`src/rtl/codec_cfg_ctrl.sv`:
```
// Power-up sequencer for the I2S audio codec: writes a fixed register table over a
// write-only open-drain I2C master, then raises i2s_enable. Reports done or error.
module codec_cfg_ctrl #(
  parameter int         CLK_DIV    = 125,
  parameter logic [6:0] DEV_ADDR   = 7'h1A,
  parameter int         MAX_RETRY  = 3,
  parameter int         SETTLE_CYC = 1000000
) (
  input  logic       sysclk,
  input  logic       reset_n,
  input  logic       start,
  output logic       scl_oe,
  output logic       sda_oe,
  input  logic       sda_in,
  output logic       i2s_enable,
  output logic       busy,
  output logic       done,
  output logic       error,
  output logic [3:0] fail_idx
);
  localparam int TW = (CLK_DIV > 1) ? $clog2(CLK_DIV) : 1;
  localparam int SW = (SETTLE_CYC > 1) ? $clog2(SETTLE_CYC) : 1;
  localparam int RW = $clog2(MAX_RETRY + 1);
  localparam logic [3:0] SETTLE_IDX = 4'd10;
  localparam logic [3:0] LAST_IDX   = 4'd11;

  typedef enum logic [3:0] {
    ST_BOOT, ST_START, ST_BIT, ST_ACK, ST_STOP, ST_GAP, ST_SETTLE, ST_DONE, ST_ERROR
  } state_t;

  state_t          state, state_d;
  logic [1:0]      q, q_d;
  logic [2:0]      bit_cnt, bit_d;
  logic [1:0]      byte_cnt, byte_d;
  logic [3:0]      idx, idx_d;
  logic [RW-1:0]   retry, retry_d;
  logic            nack, nack_d;
  logic [SW-1:0]   settle_cnt, settle_d;
  logic [TW-1:0]   tick_cnt;
  logic            tick;
  logic            scl_d, sda_d, busy_d, done_d, error_d, en_d;
  logic [3:0]      fail_d;
  logic [15:0]     cur_entry;
  logic [7:0]      cur_byte;
  logic            cur_bit;

  // Each entry is {reg[6:0], data[8:0]}, so its upper byte is exactly I2C byte1.
  function automatic logic [15:0] table_entry(input logic [3:0] i);
    case (i)
      4'd0:    table_entry = {7'd15, 9'h000};
      4'd1:    table_entry = {7'd6,  9'h010};
      4'd2:    table_entry = {7'd0,  9'h017};
      4'd3:    table_entry = {7'd1,  9'h017};
      4'd4:    table_entry = {7'd2,  9'h079};
      4'd5:    table_entry = {7'd3,  9'h079};
      4'd6:    table_entry = {7'd4,  9'h012};
      4'd7:    table_entry = {7'd5,  9'h000};
      4'd8:    table_entry = {7'd7,  9'h00A};
      4'd9:    table_entry = {7'd8,  9'h000};
      4'd10:   table_entry = {7'd9,  9'h001};
      default: table_entry = {7'd6,  9'h000};
    endcase
  endfunction

  assign cur_entry = table_entry(idx);
  always_comb begin
    case (byte_cnt)
      2'd0:    cur_byte = {DEV_ADDR, 1'b0};
      2'd1:    cur_byte = cur_entry[15:8];
      default: cur_byte = cur_entry[7:0];
    endcase
  end
  assign cur_bit = cur_byte[bit_cnt];

  assign tick = busy && (tick_cnt == TW'(CLK_DIV - 1));

  always_ff @(posedge sysclk or negedge reset_n) begin
    if (!reset_n)           tick_cnt <= '0;
    else if (!busy || tick) tick_cnt <= '0;
    else                    tick_cnt <= tick_cnt + 1'b1;
  end

  always_ff @(posedge sysclk or negedge reset_n) begin
    if (!reset_n) begin
      state      <= ST_BOOT;
      q          <= '0;
      bit_cnt    <= '0;
      byte_cnt   <= '0;
      idx        <= '0;
      retry      <= '0;
      nack       <= 1'b0;
      settle_cnt <= '0;
      scl_oe     <= 1'b0;
      sda_oe     <= 1'b0;
      busy       <= 1'b0;
      done       <= 1'b0;
      error      <= 1'b0;
      i2s_enable <= 1'b0;
      fail_idx   <= '0;
    end else begin
      state      <= state_d;
      q          <= q_d;
      bit_cnt    <= bit_d;
      byte_cnt   <= byte_d;
      idx        <= idx_d;
      retry      <= retry_d;
      nack       <= nack_d;
      settle_cnt <= settle_d;
      scl_oe     <= scl_d;
      sda_oe     <= sda_d;
      busy       <= busy_d;
      done       <= done_d;
      error      <= error_d;
      i2s_enable <= en_d;
      fail_idx   <= fail_d;
    end
  end

  always_comb begin
    state_d  = state;
    q_d      = q;
    bit_d    = bit_cnt;
    byte_d   = byte_cnt;
    idx_d    = idx;
    retry_d  = retry;
    nack_d   = nack;
    settle_d = settle_cnt;
    scl_d    = scl_oe;
    sda_d    = sda_oe;
    busy_d   = busy;
    done_d   = done;
    error_d  = error;
    en_d     = i2s_enable;
    fail_d   = fail_idx;
    case (state)
      ST_BOOT: begin
        busy_d  = 1'b1;
        idx_d   = '0;
        retry_d = '0;
        q_d     = '0;
        state_d = ST_START;
      end
      ST_START: if (tick) begin
        if (q == 2'd0) begin
          sda_d = 1'b1;
          q_d   = 2'd1;
        end else begin
          scl_d   = 1'b1;
          q_d     = 2'd0;
          bit_d   = 3'd7;
          byte_d  = 2'd0;
          nack_d  = 1'b0;
          state_d = ST_BIT;
        end
      end
      ST_BIT: if (tick) begin
        q_d = q + 2'd1;
        if (q == 2'd0) sda_d = ~cur_bit;
        if (q == 2'd1) scl_d = 1'b0;
        if (q == 2'd3) begin
          scl_d = 1'b1;
          if (bit_cnt == 3'd0) state_d = ST_ACK;
          else                 bit_d   = bit_cnt - 3'd1;
        end
      end
      ST_ACK: if (tick) begin
        q_d = q + 2'd1;
        if (q == 2'd0) sda_d  = 1'b0;
        if (q == 2'd1) scl_d  = 1'b0;
        if (q == 2'd2) nack_d = sda_in;
        if (q == 2'd3) begin
          scl_d = 1'b1;
          if (nack || byte_cnt == 2'd2) begin
            state_d = ST_STOP;
          end else begin
            byte_d  = byte_cnt + 2'd1;
            bit_d   = 3'd7;
            state_d = ST_BIT;
          end
        end
      end
      ST_STOP: if (tick) begin
        if (q == 2'd0) begin
          sda_d = 1'b1;
          q_d   = 2'd1;
        end else if (q == 2'd1) begin
          scl_d = 1'b0;
          q_d   = 2'd2;
        end else begin
          // Final STOP tick also decides what follows the frame.
          sda_d = 1'b0;
          q_d   = 2'd0;
          if (nack) begin
            if (retry == RW'(MAX_RETRY - 1)) begin
              error_d = 1'b1;
              fail_d  = idx;
              busy_d  = 1'b0;
              en_d    = 1'b0;
              state_d = ST_ERROR;
            end else begin
              retry_d = retry + 1'b1;
              state_d = ST_GAP;
            end
          end else begin
            retry_d = '0;
            if (idx == LAST_IDX) begin
              done_d  = 1'b1;
              busy_d  = 1'b0;
              en_d    = 1'b1;
              state_d = ST_DONE;
            end else if (idx == SETTLE_IDX) begin
              idx_d    = idx + 4'd1;
              settle_d = '0;
              state_d  = ST_SETTLE;
            end else begin
              idx_d   = idx + 4'd1;
              state_d = ST_GAP;
            end
          end
        end
      end
      ST_GAP: if (tick) begin
        q_d = q + 2'd1;
        if (q == 2'd3) state_d = ST_START;
      end
      ST_SETTLE: begin
        if (settle_cnt == SW'(SETTLE_CYC - 1)) begin
          q_d     = 2'd0;
          state_d = ST_START;
        end else begin
          settle_d = settle_cnt + 1'b1;
        end
      end
      ST_DONE, ST_ERROR: if (start) begin
        done_d  = 1'b0;
        error_d = 1'b0;
        fail_d  = '0;
        en_d    = 1'b0;
        busy_d  = 1'b1;
        idx_d   = '0;
        retry_d = '0;
        q_d     = 2'd0;
        state_d = ST_START;
      end
      default: state_d = ST_BOOT;
    endcase
  end
endmodule

```
`config.mk`:
```
export PLATFORM = ihp-sg13g2
export DESIGN_NAME = codec_cfg_ctrl
export DESIGN_NICKNAME = d
export VERILOG_FILES = /design/src/rtl/codec_cfg_ctrl.sv
export SDC_FILE = /design/constraint.sdc
export NUM_CORES = 1
export LEC_CHECK = 0
export ABC_CLOCK_PERIOD_IN_PS = 1900
export BUFFER_PORTS_ARGS = -buffer_cell sg13g2_buf_4
export CAP_MARGIN = 20
export CORE_ASPECT_RATIO = 0.9
export CORE_MARGIN = 17
export CORE_UTILIZATION = 25
export CTS_BUF_LIST = sg13g2_buf_8
export DETAILED_ROUTE_END_ITERATION = 8
export SLEW_MARGIN = 20
export SYNTH_ARGS = -nofsm -noshare
export SYNTH_HDL_FRONTEND = slang
export SYNTH_SLANG_ARGS = --single-unit
```
`constraint.sdc`:
```
create_clock -name sysclk -period 1.9 [get_ports sysclk]
set_clock_uncertainty 0.2 [all_clocks]
set_input_delay 0.095 -clock sysclk [delete_from_list [all_inputs] [get_ports sysclk]]
set_output_delay 0.095 -clock sysclk [all_outputs]
set_load 0.05 [all_outputs]
```
==> impl_metrics.json, run 1 <==
{
  "antenna_found_initial": 0,
  "cts_tree": "built",
  "netlist_area_um2": 6720,
  "finish.instance_area_um2": 7080,
  "seqPwrFrac_pct": 70.5,
  "path_max_fanout": 8,
  "pwr-share-comb_pct": 1.2,
  "die_area_um2": 39200,
  "syn_inst": 466,
  "hold_slack_ns": 0.0894,
  "relSlewSlack_pct": 88.3,
  "r2r_end": "settle_cnt[12]$_DFFE_PN0P_",
  "root_buffer": "buf_8",
  "track_usage_pct": 4.37,
  "place_area_um2": 6830,
  "die_w_um": 207,
  "hold_depth": 2,
  "clkTransAtPathRegs_ns": 0.03,
  "worst_hold_startpoint": "fail_idx[1]$_DFFE_PN0P_",
  "clock_latency_ns": 0.18,
  "htreeDepth": 3,
  "worstPathArrival_ns": 1.57,
  "num_tap_cells": 0,
  "dp_hpwl_um": 9710,
  "synth-seq-cells": 55,
  "ys_top_cells_by_area": "dfrbpq_1 (40%), o21ai_1 (8.6%), nand2_1 (4.5%), nand3_1 (3.8%), a21oi_1 (3.6%)",
  "yosysUniqueCellTypes": 37,
  "cts_resized": 0,
  "clockBufferDepth": 2,
  "first_iter_violations": 248,
  "wire_per_inst_um": 24.9,
  "tightest_slew_ns": 0.294,
  "grt_overflow": 0,
  "drt-pass1-iter-count": 4,
  "numCtsBuffers": 9,
  "syn_to_final_growth_pct": 5.34,
  "p_int_w": 0.00191,
  "rrSetupSlack_ns": 0.18,
  "worst_setup_path_start_kind": "flip-flop",
  "switching_share_pct": 13.2,
  "finalNetCount": 507,
  "setup_viol": 0,
  "required_ns": 1.75,
  "cts_sinks": 55,
  "drive_above_1_share_pct": 7.97,
  "max_freq_mhz": 581,
  "fin_crit_ns": 1.72,
  "pin_count": 14,
  "clockPowerShare_pct": 28.3,
  "path_class": "flip-flop to flip-flop",
  "wl_um": 12500,
  "yosysMostFrequentCell": "o21ai_1",
  "yosys.area.top_type_share_pct": 40.1,
  "finalPower_w": 0.00220,
  "p_per_area_nw_per_um2": 310,
  "min_path_type": "flip-flop to flip-flop",
  "period_share_pct": 90.5,
  "grt_pass1_vias": 3418,
  "synth_nets": 470,
  "rows": 40,
  "outcome": "complete, no violations",
  "maxCapViolCount": 0,
  "p_leak_nw": 1210,
  "synth_top_cells_by_count": "o21ai_1 (64), dfrbpq_1 (55), nand2_1 (42), nor2_1 (31), nand3_1 (28)",
  "grt_max_degree": 9,
  "yosysWarnings": 1,
  "cpMostUsedCell": "buf_1",
  "yosys_most_used_dff": "dfrbpq_1",
  "gp_congestion": 0.465,
  "final_max_slew_viol_count": 0,
  "reg2reg_from": "state[1]$_DFFE_PN0P_",
  "grt_first_pass_wirelength_um": 20300,
  "hold_viol": 0,
  "diodes": 0,
  "critPathCaptureType": "flip-flop",
  "viasPerCell": 6.77,
  "cp_slowest_cell": "nor3_1",
  "final_core_util_pct": 27.2,
  "cpPeakStageDelay_ns": 0.23,
  "finalSetupTns_ns": 0,
  "ant_nets": 0,
  "power.switching_w": 0.000289,
  "reg2regPathDepth": 7,
  "core-area_um2": 26100,
  "syn_avg_cell_area_um2": 14.4,
  "crit_chain": "buf_1, inv_1, nor3_1, a21oi_2, buf_1, or3_1, a21oi_1",
  "synth.yosys.seq_area_share_pct": 40.1,
  "drv_fanout": 0,
  "portBuffers": 13,
  "min_to": "fail_idx[1]$_DFFE_PN0P_",
  "vias": 3397,
  "ir_drop_v": 0.00508,
  "yosysTopAreaCell": "dfrbpq_1",
  "die-height_um": 190,
  "remaining_drc_errors": 0,
  "rsz0062_at_grt": "false",
  "initial_core_util_pct": 25.8,
  "fillCellCount": 1803
}
[worst max path at each step]
stage | endpoint | from | slack, ns
6_report | settle_cnt[12]$_DFFE_PN0P_ | state[1]$_DFFE_PN0P_ | 0.18
4_1_cts | settle_cnt[12]$_DFFE_PN0P_ | state[1]$_DFFE_PN0P_ | 0.19
3_5_place_dp | settle_cnt[12]$_DFFE_PN0P_ | state[1]$_DFFE_PN0P_ | 0.22
5_1_grt | settle_cnt[12]$_DFFE_PN0P_ | state[1]$_DFFE_PN0P_ | 0.008
3_3_place_gp | bit_cnt[1]$_DFFE_PN0P_ | state[1]$_DFFE_PN0P_ | 0.25
2_1_floorplan | settle_cnt[19]$_DFFE_PN0P_ | busy$_DFFE_PN0P_ | 0.39
[cells by family after synthesis]
kind of cell	share of synthesized area, %
xor+xnor	1.94
simple gates	31.7
buf+inv	7.96
flops	40.1
compound gates	16.5
mux	1.89
[sequential cells by signal, indices dropped and copies added (netlist names), 2 cells and up]
register and count:
settle_cnt 20, tick_cnt 7, fail_idx 4, idx 4, state 4, bit_cnt 3, byte_cnt 2, q 2
retry 2
[cell usage in the layout (no fill, tap or decap)]
master	instances
a21o_1	7
a21oi_1	27
a21oi_2	4
a221oi_1	4
a22oi_1	7
and2_1	11
and3_1	3
and4_1	2
and4_2	1
buf_1	46
buf_2	2
buf_4	13
buf_8	9
dfrbpq_1	55
dlygate4sd3_1	2
inv_1	20
mux2_1	7
nand2_1	42
nand2_2	1
nand2b_1	16
nand2b_2	1
nand3_1	28
nand3b_1	7
nand4_1	15
nor2_1	31
nor2_2	3
nor2b_1	14
nor2b_2	1
nor3_1	17
nor3_2	4
nor4_1	5
nor4_2	1
o21ai_1	64
or2_1	7
or3_1	14
or4_1	2
xnor2_1	4
xor2_1	5
[layout make-up]
type,count,area [um2],share of cell area (%)
Multi-Input combinational cell,355,3490,49.3
Sequential cell,55,2690,38.0
Timing Repair Buffer,63,573,8.10
Clock buffer,9,212,3.00
Inverter,19,103,1.46
Clock inverter,1,5.44,0.0769
[worst max-delay path: cells and delay by family (launching register included)]
| family | cells | cell delay, ns |
|---|---|---|
| and+or+nand+nor | 2 | 0.40 |
| DFF | 1 | 0.22 |
| buffers and inverters | 3 | 0.49 |
| AOI/OAI and AO/OA | 2 | 0.28 |
[timing repair]
| action | 4_1_cts | 5_1_grt |
|---|---|---|
| setup buffers | 0 | 0 |
| hold buffers | 2 | 0 |
| hold endpoints to repair | 4 | 0 |
[metrics by stage]
step | worst slack [ns] | cells
2_1_floorplan | 0.389 | 466
3_3_place_gp | 0.246 | 490
3_5_place_dp | 0.217 | 490
4_1_cts | 0.194 | 502
5_1_grt | 0.00803 | 502
6_report | 0.180 | 502
[routing by layer]
metal,wire [um],part of all wire (%),vias up,global-route usage [%]
Metal2,5830,47,1563,9.91
Metal3,6170,49,92,7.76
Metal4,488,3.9,0,0
Metal1,-,-,1742,-
Metal5,0,0,-,0
[power groups by stage]
stage                     Clock [W]  Sequential [W]  Combinational, W
after global routing       0.000687         0.00155         0.0000299
after CTS                  0.000641         0.00155         0.0000279
after detailed placement          0         0.00156         0.0000248
after floorplan                   0         0.00156       0.000000646
after global placement            0         0.00156         0.0000246
final                      0.000622         0.00155         0.0000269
Note: power is estimated with default switching activity, not from simulation.
==> run 2, diff against run 1 <==
--- a/config.mk
+++ b/config.mk
@@ -10,9 +10,10 @@
 export CAP_MARGIN = 20
 export CORE_ASPECT_RATIO = 0.9
 export CORE_MARGIN = 17
-export CORE_UTILIZATION = 25
+export CORE_UTILIZATION = 60
 export CTS_BUF_LIST = sg13g2_buf_8
 export DETAILED_ROUTE_END_ITERATION = 8
+export PLACE_DENSITY = 0.8
 export SLEW_MARGIN = 20
 export SYNTH_ARGS = -nofsm -noshare
 export SYNTH_HDL_FRONTEND = slang
==> run 2 against run 1 <==
- register-to-register slack about the same
- count of clock-buffer cells in the layout unchanged
- die area down 50%
- critical path depth down 1
- fmax up 0.26%
- sequential share of layout area up 0.17 points
- critical path type unchanged
- largest cell class unchanged
==> impl_metrics.json, run 2 (synthesis gave the netlist of run 1 again) <==
{
  "p_int_w": 0.00191,
  "grt_overflow": 0,
  "initial_core_util_pct": 61.7,
  "maxCapViolCount": 0,
  "finalSetupTns_ns": 0,
  "die-height_um": 134,
  "regMostFlops": "settle_cnt",
  "drv_fanout": 0,
  "rsz0062_at_grt": "false",
  "max_freq_mhz": 583,
  "final_max_slew_viol_count": 0,
  "path_max_fanout": 6,
  "crit_chain": "and4_2, nand4_1, nor3_2, nand4_1, or3_1, a21oi_2",
  "worst_setup_path_start_kind": "flip-flop",
  "layout_commonest_cell": "o21ai_1",
  "dp_hpwl_um": 9410,
  "reg2regPathDepth": 6,
  "cts_setup_buffers": 0,
  "numCtsBuffers": 9,
  "syn_to_final_growth_pct": 4.89,
  "die_area_um2": 19600,
  "grt_first_pass_wirelength_um": 20000,
  "drt-pass1-iter-count": 4,
  "core-area_um2": 10900,
  "switching_share_pct": 13.0,
  "die_w_um": 146,
  "drive_above_1_share_pct": 8.45,
  "cpPeakStageDelay_ns": 0.26,
  "rows": 26,
  "hold_depth": 2,
  "ant_nets": 0,
  "required_ns": 1.76,
  "setup_viol": 0,
  "finalNetCount": 502,
  "min_path_type": "flip-flop to flip-flop",
  "clkTransAtPathRegs_ns": 0.03,
  "track_usage_pct": 8.66,
  "period_share_pct": 90.3,
  "vias": 3471,
  "largest_reg_flops": 20,
  "p_leak_nw": 274,
  "remaining_drc_errors": 0,
  "cpMostUsedCell": "nand4_1",
  "first_iter_violations": 277,
  "grt_pass1_vias": 3335,
  "htreeDepth": 3,
  "worstPathArrival_ns": 1.57,
  "pwr-share-comb_pct": 1.2,
  "viasPerCell": 6.98,
  "hold_viol": 0,
  "setup_ws_ns": 0.184,
  "clockBufferDepth": 2,
  "wl_um": 11900,
  "gp_congestion": 0.553,
  "finalPower_w": 0.00219,
  "pin_count": 14,
  "layout_common_cells": "o21ai_1 (64), dfrbpq_1 (55), nand2_1 (41)",
  "power.switching_w": 0.000286,
  "outcome": "complete, no violations",
  "seqPwrFrac_pct": 70.6,
  "wire_per_inst_um": 23.9,
  "num_tap_cells": 0,
  "ir_drop_v": 0.00506,
  "critPathCaptureType": "flip-flop",
  "fillCellCount": 560,
  "path_class": "flip-flop to flip-flop",
  "top_regs": "settle_cnt: 20 flops, tick_cnt: 7 flops",
  "portBuffers": 13,
  "cp_slowest_cell": "nor3_2",
  "cts_tree": "built",
  "clockPowerShare_pct": 28.2,
  "root_buffer": "buf_8",
  "antenna_found_initial": 0,
  "detailedPlace.worstSlack_ns": 0.161,
  "diodes": 0,
  "tightest_slew_ns": 0.332,
  "clock_latency_ns": 0.18,
  "hold_slack_ns": 0.0865,
  "grt_max_degree": 9,
  "rrSetupSlack_ns": 0.18,
  "cts_sinks": 55,
  "relSlewSlack_pct": 86.7,
  "fin_crit_ns": 1.72,
  "p_per_area_nw_per_um2": 311
}
-- run 2: final timing paths --
path / startpoint / endpoint
worst min-delay path: error$_DFFE_PN0P_ / error$_DFFE_PN0P_
min in group asynchronous: reset_n / settle_cnt[18]$_DFFE_PN0P_
worst min register to register: error$_DFFE_PN0P_ / error$_DFFE_PN0P_
max in group asynchronous: reset_n / tick_cnt[1]$_DFF_PN0_
worst max register to register: settle_cnt[0]$_DFFE_PN0P_ / settle_cnt[18]$_DFFE_PN0P_
worst max-delay path: settle_cnt[0]$_DFFE_PN0P_ / settle_cnt[18]$_DFFE_PN0P_
-- run 2: area by class of cell --
| class | count | area, um2 | area share, % |
|---|---|---|---|
| clock inverters | 1 | 5.44 | 0.0772 |
| clock buffers | 9 | 212 | 3.01 |
| multi-input cells | 355 | 3500 | 49.6 |
| repair buffers | 58 | 539 | 7.64 |
| flip-flops and latches | 55 | 2690 | 38.2 |
| inverters | 19 | 103 | 1.47 |
-- run 2: power groups by stage --
stage	clock (W)	sequential, W	combinational [W]
after global routing	0.000668	0.00155	0.0000283
after detailed placement	0	0.00156	0.0000232
after global placement	0	0.00156	0.0000226
final	0.000619	0.00155	0.0000253
after floorplan	0	0.00156	0.000000646
after CTS	0.000633	0.00155	0.0000259
-- run 2: metrics by stage --
step                cell area [um2]  utilization, %  instances
floorplan                      6720               -        466
global placement               6800            62.4        485
detailed placement             6800            62.4        485
CTS                            7050            64.7        497
global route                   7050            64.7        497
finish                         7050            64.7        497
-- run 2: repair_timing --
item | 4_1_cts | 5_1_grt
endpoints found under the setup margin | 0 | 2
endpoints found under the hold margin | 7 | 0
gates resized for setup | 0 | 1
hold buffers | 2 | 0
-- run 2: layer usage --
layer   wire (um)  part of all wire (%)  track usage, %  vias up
Metal1          -                     -               -     1737
Metal2       5930                    50            22.6     1562
Metal3       5190                    44            13.3      164
Metal4        717                   6.0               0        8
Metal5         68                  0.57               0        -
-- run 2: worst max-delay path: cells and delay by family, from the launching register on --
family           cells  cell delay, ns
AND/OR/NAND/NOR      5            1.10
flip-flops           1            0.23
AO/OA/AOI/OAI        1            0.06
==> run 3, diff against run 2 <==
--- a/config.mk
+++ b/config.mk
@@ -8,7 +8,7 @@
 export ABC_CLOCK_PERIOD_IN_PS = 1900
 export BUFFER_PORTS_ARGS = -buffer_cell sg13g2_buf_4
 export CAP_MARGIN = 20
-export CORE_ASPECT_RATIO = 0.9
+export CORE_ASPECT_RATIO = 1.2
 export CORE_MARGIN = 17
 export CORE_UTILIZATION = 60
 export CTS_BUF_LIST = sg13g2_buf_8
==> run 3 against run 2 <==
- die area grew 0.10%
- sequential power is essentially flat
- count of clock-buffer cells in the layout is the same
- worst setup slack lost 0.037 ns
==> impl_metrics.json, run 3 (synthesis gave the netlist of run 1 again) <==
{
  "clkTransAtPathRegs_ns": 0.03,
  "clockBufferDepth": 2,
  "vias": 3498,
  "pwr-share-comb_pct": 1.2,
  "drive_above_1_share_pct": 8.17,
  "path_buf_inv": 2,
  "final_max_slew_viol_count": 0,
  "gp_congestion": 0.501,
  "cts_tree": "built",
  "num_tap_cells": 0,
  "wire_per_inst_um": 25.2,
  "tightest_slew_ns": 0.324,
  "drt-pass1-iter-count": 5,
  "grt_use_metal2_pct": 27.7,
  "p_int_w": 0.00191,
  "stdcell_count": 502,
  "grt_pass1_vias": 3324,
  "viasPerCell": 6.97,
  "hold_viol": 0,
  "grt.metal3_usage_pct": 11.5,
  "cpLargestDelayFamily": "simple AND/OR/NAND/NOR gates",
  "max_freq_mhz": 571,
  "regMostFlops": "settle_cnt",
  "numCtsBuffers": 9,
  "crit_chain": "buf_1, buf_1, nand2_1, nor2_1, a22oi_1, or2_1, or2_1, o21ai_1",
  "antenna_found_initial": 0,
  "core-area_um2": 10900,
  "dp_hpwl_um": 9860,
  "clockPowerShare_pct": 28.4,
  "period_share_pct": 92.2,
  "post-place-cells": 487,
  "wl_um": 12700,
  "p_per_area_nw_per_um2": 310,
  "track_usage_pct": 9.29,
  "relSlewSlack_pct": 87.1,
  "p_leak_nw": 274,
  "grt_max_degree": 9,
  "cp_slowest_cell": "dfrbpq_1",
  "min_path_type": "flip-flop to flip-flop",
  "die_area_um2": 19600,
  "outcome": "complete, no violations",
  "first_iter_violations": 331,
  "path_max_fanout": 7,
  "cts_sinks": 55,
  "detailedPlace.worstSlack_ns": 0.145,
  "root_buffer": "buf_8",
  "worstPathArrival_ns": 1.59,
  "worst_setup_path_start_kind": "flip-flop",
  "rrSetupSlack_ns": 0.15,
  "fin_crit_ns": 1.75,
  "finalNetCount": 507,
  "diodes": 0,
  "rsz0062_at_grt": "false",
  "die_w_um": 131,
  "ir_drop_v": 0.00363,
  "layout_common_cells": "o21ai_1 (64), dfrbpq_1 (55), buf_1 (45)",
  "portBuffers": 13,
  "grt_overflow": 0,
  "grt_first_pass_wirelength_um": 20700,
  "reg2regPathDepth": 8,
  "hold_depth": 2,
  "rows": 30,
  "finalSetupTns_ns": 0,
  "largest_reg_flops": 20,
  "seqPwrFrac_pct": 70.4,
  "clock_latency_ns": 0.18,
  "die-height_um": 150,
  "worst_hold_startpoint": "fail_idx[0]$_DFFE_PN0P_",
  "final_core_util_pct": 65.2,
  "remaining_drc_errors": 0,
  "finalPower_w": 0.00220,
  "syn_to_final_growth_pct": 5.59,
  "setup_viol": 0,
  "grt_busiest_layer": "Metal2",
  "cpPeakStageDelay_ns": 0.24,
  "layout_commonest_cell": "o21ai_1",
  "pin_count": 14,
  "reg2reg_from": "state[1]$_DFFE_PN0P_",
  "critPathCaptureType": "flip-flop",
  "required_ns": 1.74,
  "power.switching_w": 0.000291,
  "ant_nets": 0,
  "min_to": "fail_idx[0]$_DFFE_PN0P_",
  "path_class": "flip-flop to flip-flop",
  "initial_core_util_pct": 61.8,
  "grt.metal4_usage_pct": 0.628,
  "switching_share_pct": 13.3,
  "top_regs": "settle_cnt: 20 flops, tick_cnt: 7 flops",
  "r2r_end": "idx[1]$_DFFE_PN0P_",
  "htreeDepth": 3,
  "setup_ws_ns": 0.147,
  "drv_fanout": 0,
  "maxCapViolCount": 0
}
-- run 3: cell types whose count changed in the layout (fill, tap and decap cells not counted), sizes merged --
cell  change
buf       +5
-- run 3: how the worst max path moves through the flow --
stage                           from                         end  slack [ns]  cells past startpoint
2_1_floorplan       busy$_DFFE_PN0P_  settle_cnt[19]$_DFFE_PN0P_        0.39                      7
3_3_place_gp    state[1]$_DFFE_PN0P_          idx[1]$_DFFE_PN0P_        0.22                      8
3_5_place_dp   tick_cnt[2]$_DFF_PN0_  settle_cnt[11]$_DFFE_PN0P_        0.14                      7
4_1_cts        tick_cnt[2]$_DFF_PN0_  settle_cnt[11]$_DFFE_PN0P_        0.12                      7
5_1_grt         state[1]$_DFFE_PN0P_        retry[0]$_DFFE_PN0P_        0.02                      8
6_report        state[1]$_DFFE_PN0P_          idx[1]$_DFFE_PN0P_        0.15                      8
-- run 3: cell type report --
| type | instances | area [um2] |
|---|---|---|
| repair buffers | 63 | 590 |
| flip-flops and latches | 55 | 2690 |
| fillers | 549 | 3790 |
| multi-input cells | 355 | 3490 |
| clock buffers | 9 | 212 |
| inverters | 19 | 103 |
| clock inverters | 1 | 5.44 |
-- run 3: timing repair --
action                                  4_1_cts  5_1_grt
setup buffers                                 0        3
endpoints found under the setup margin        0        1
hold buffers                                  2        0
endpoints found under the hold margin         3        0
gates resized for setup                       0        0
-- run 3: power groups by stage --
stage	Sequential, W	Combinational (W)	Clock [W]
2_1_floorplan	0.00156	0.000000646	0
3_3_place_gp	0.00156	0.0000237	0
3_5_place_dp	0.00156	0.0000242	0
4_1_cts	0.00155	0.0000269	0.000634
5_1_grt	0.00155	0.0000292	0.000678
6_report	0.00155	0.0000265	0.000623
-- run 3: per-stage QoR --
step | hold slack (ns) | cell area, um2
finish | 0.0885 | 7100
global route | 0.103 | 7100
CTS | 0.0909 | 7070
detailed placement | 0.0734 | 6820
global placement | 0.0684 | 6820
floorplan | -0.00799 | 6720
-- run 3: routing by layer --
metal | part of all wire (%) | routed length (um)
Metal5 | 0.032 | 4
Metal4 | 5.9 | 750
Metal3 | 37 | 4650
Metal2 | 57 | 7250
-- run 3: worst reg2reg max path: stages, from the launching register on --
cell      delay [ns]
dfrbpq_1        0.24
buf_1           0.17
buf_1           0.17
nand2_1         0.14
nor2_1          0.09
a22oi_1         0.15
or2_1           0.21
or2_1           0.14
o21ai_1         0.12
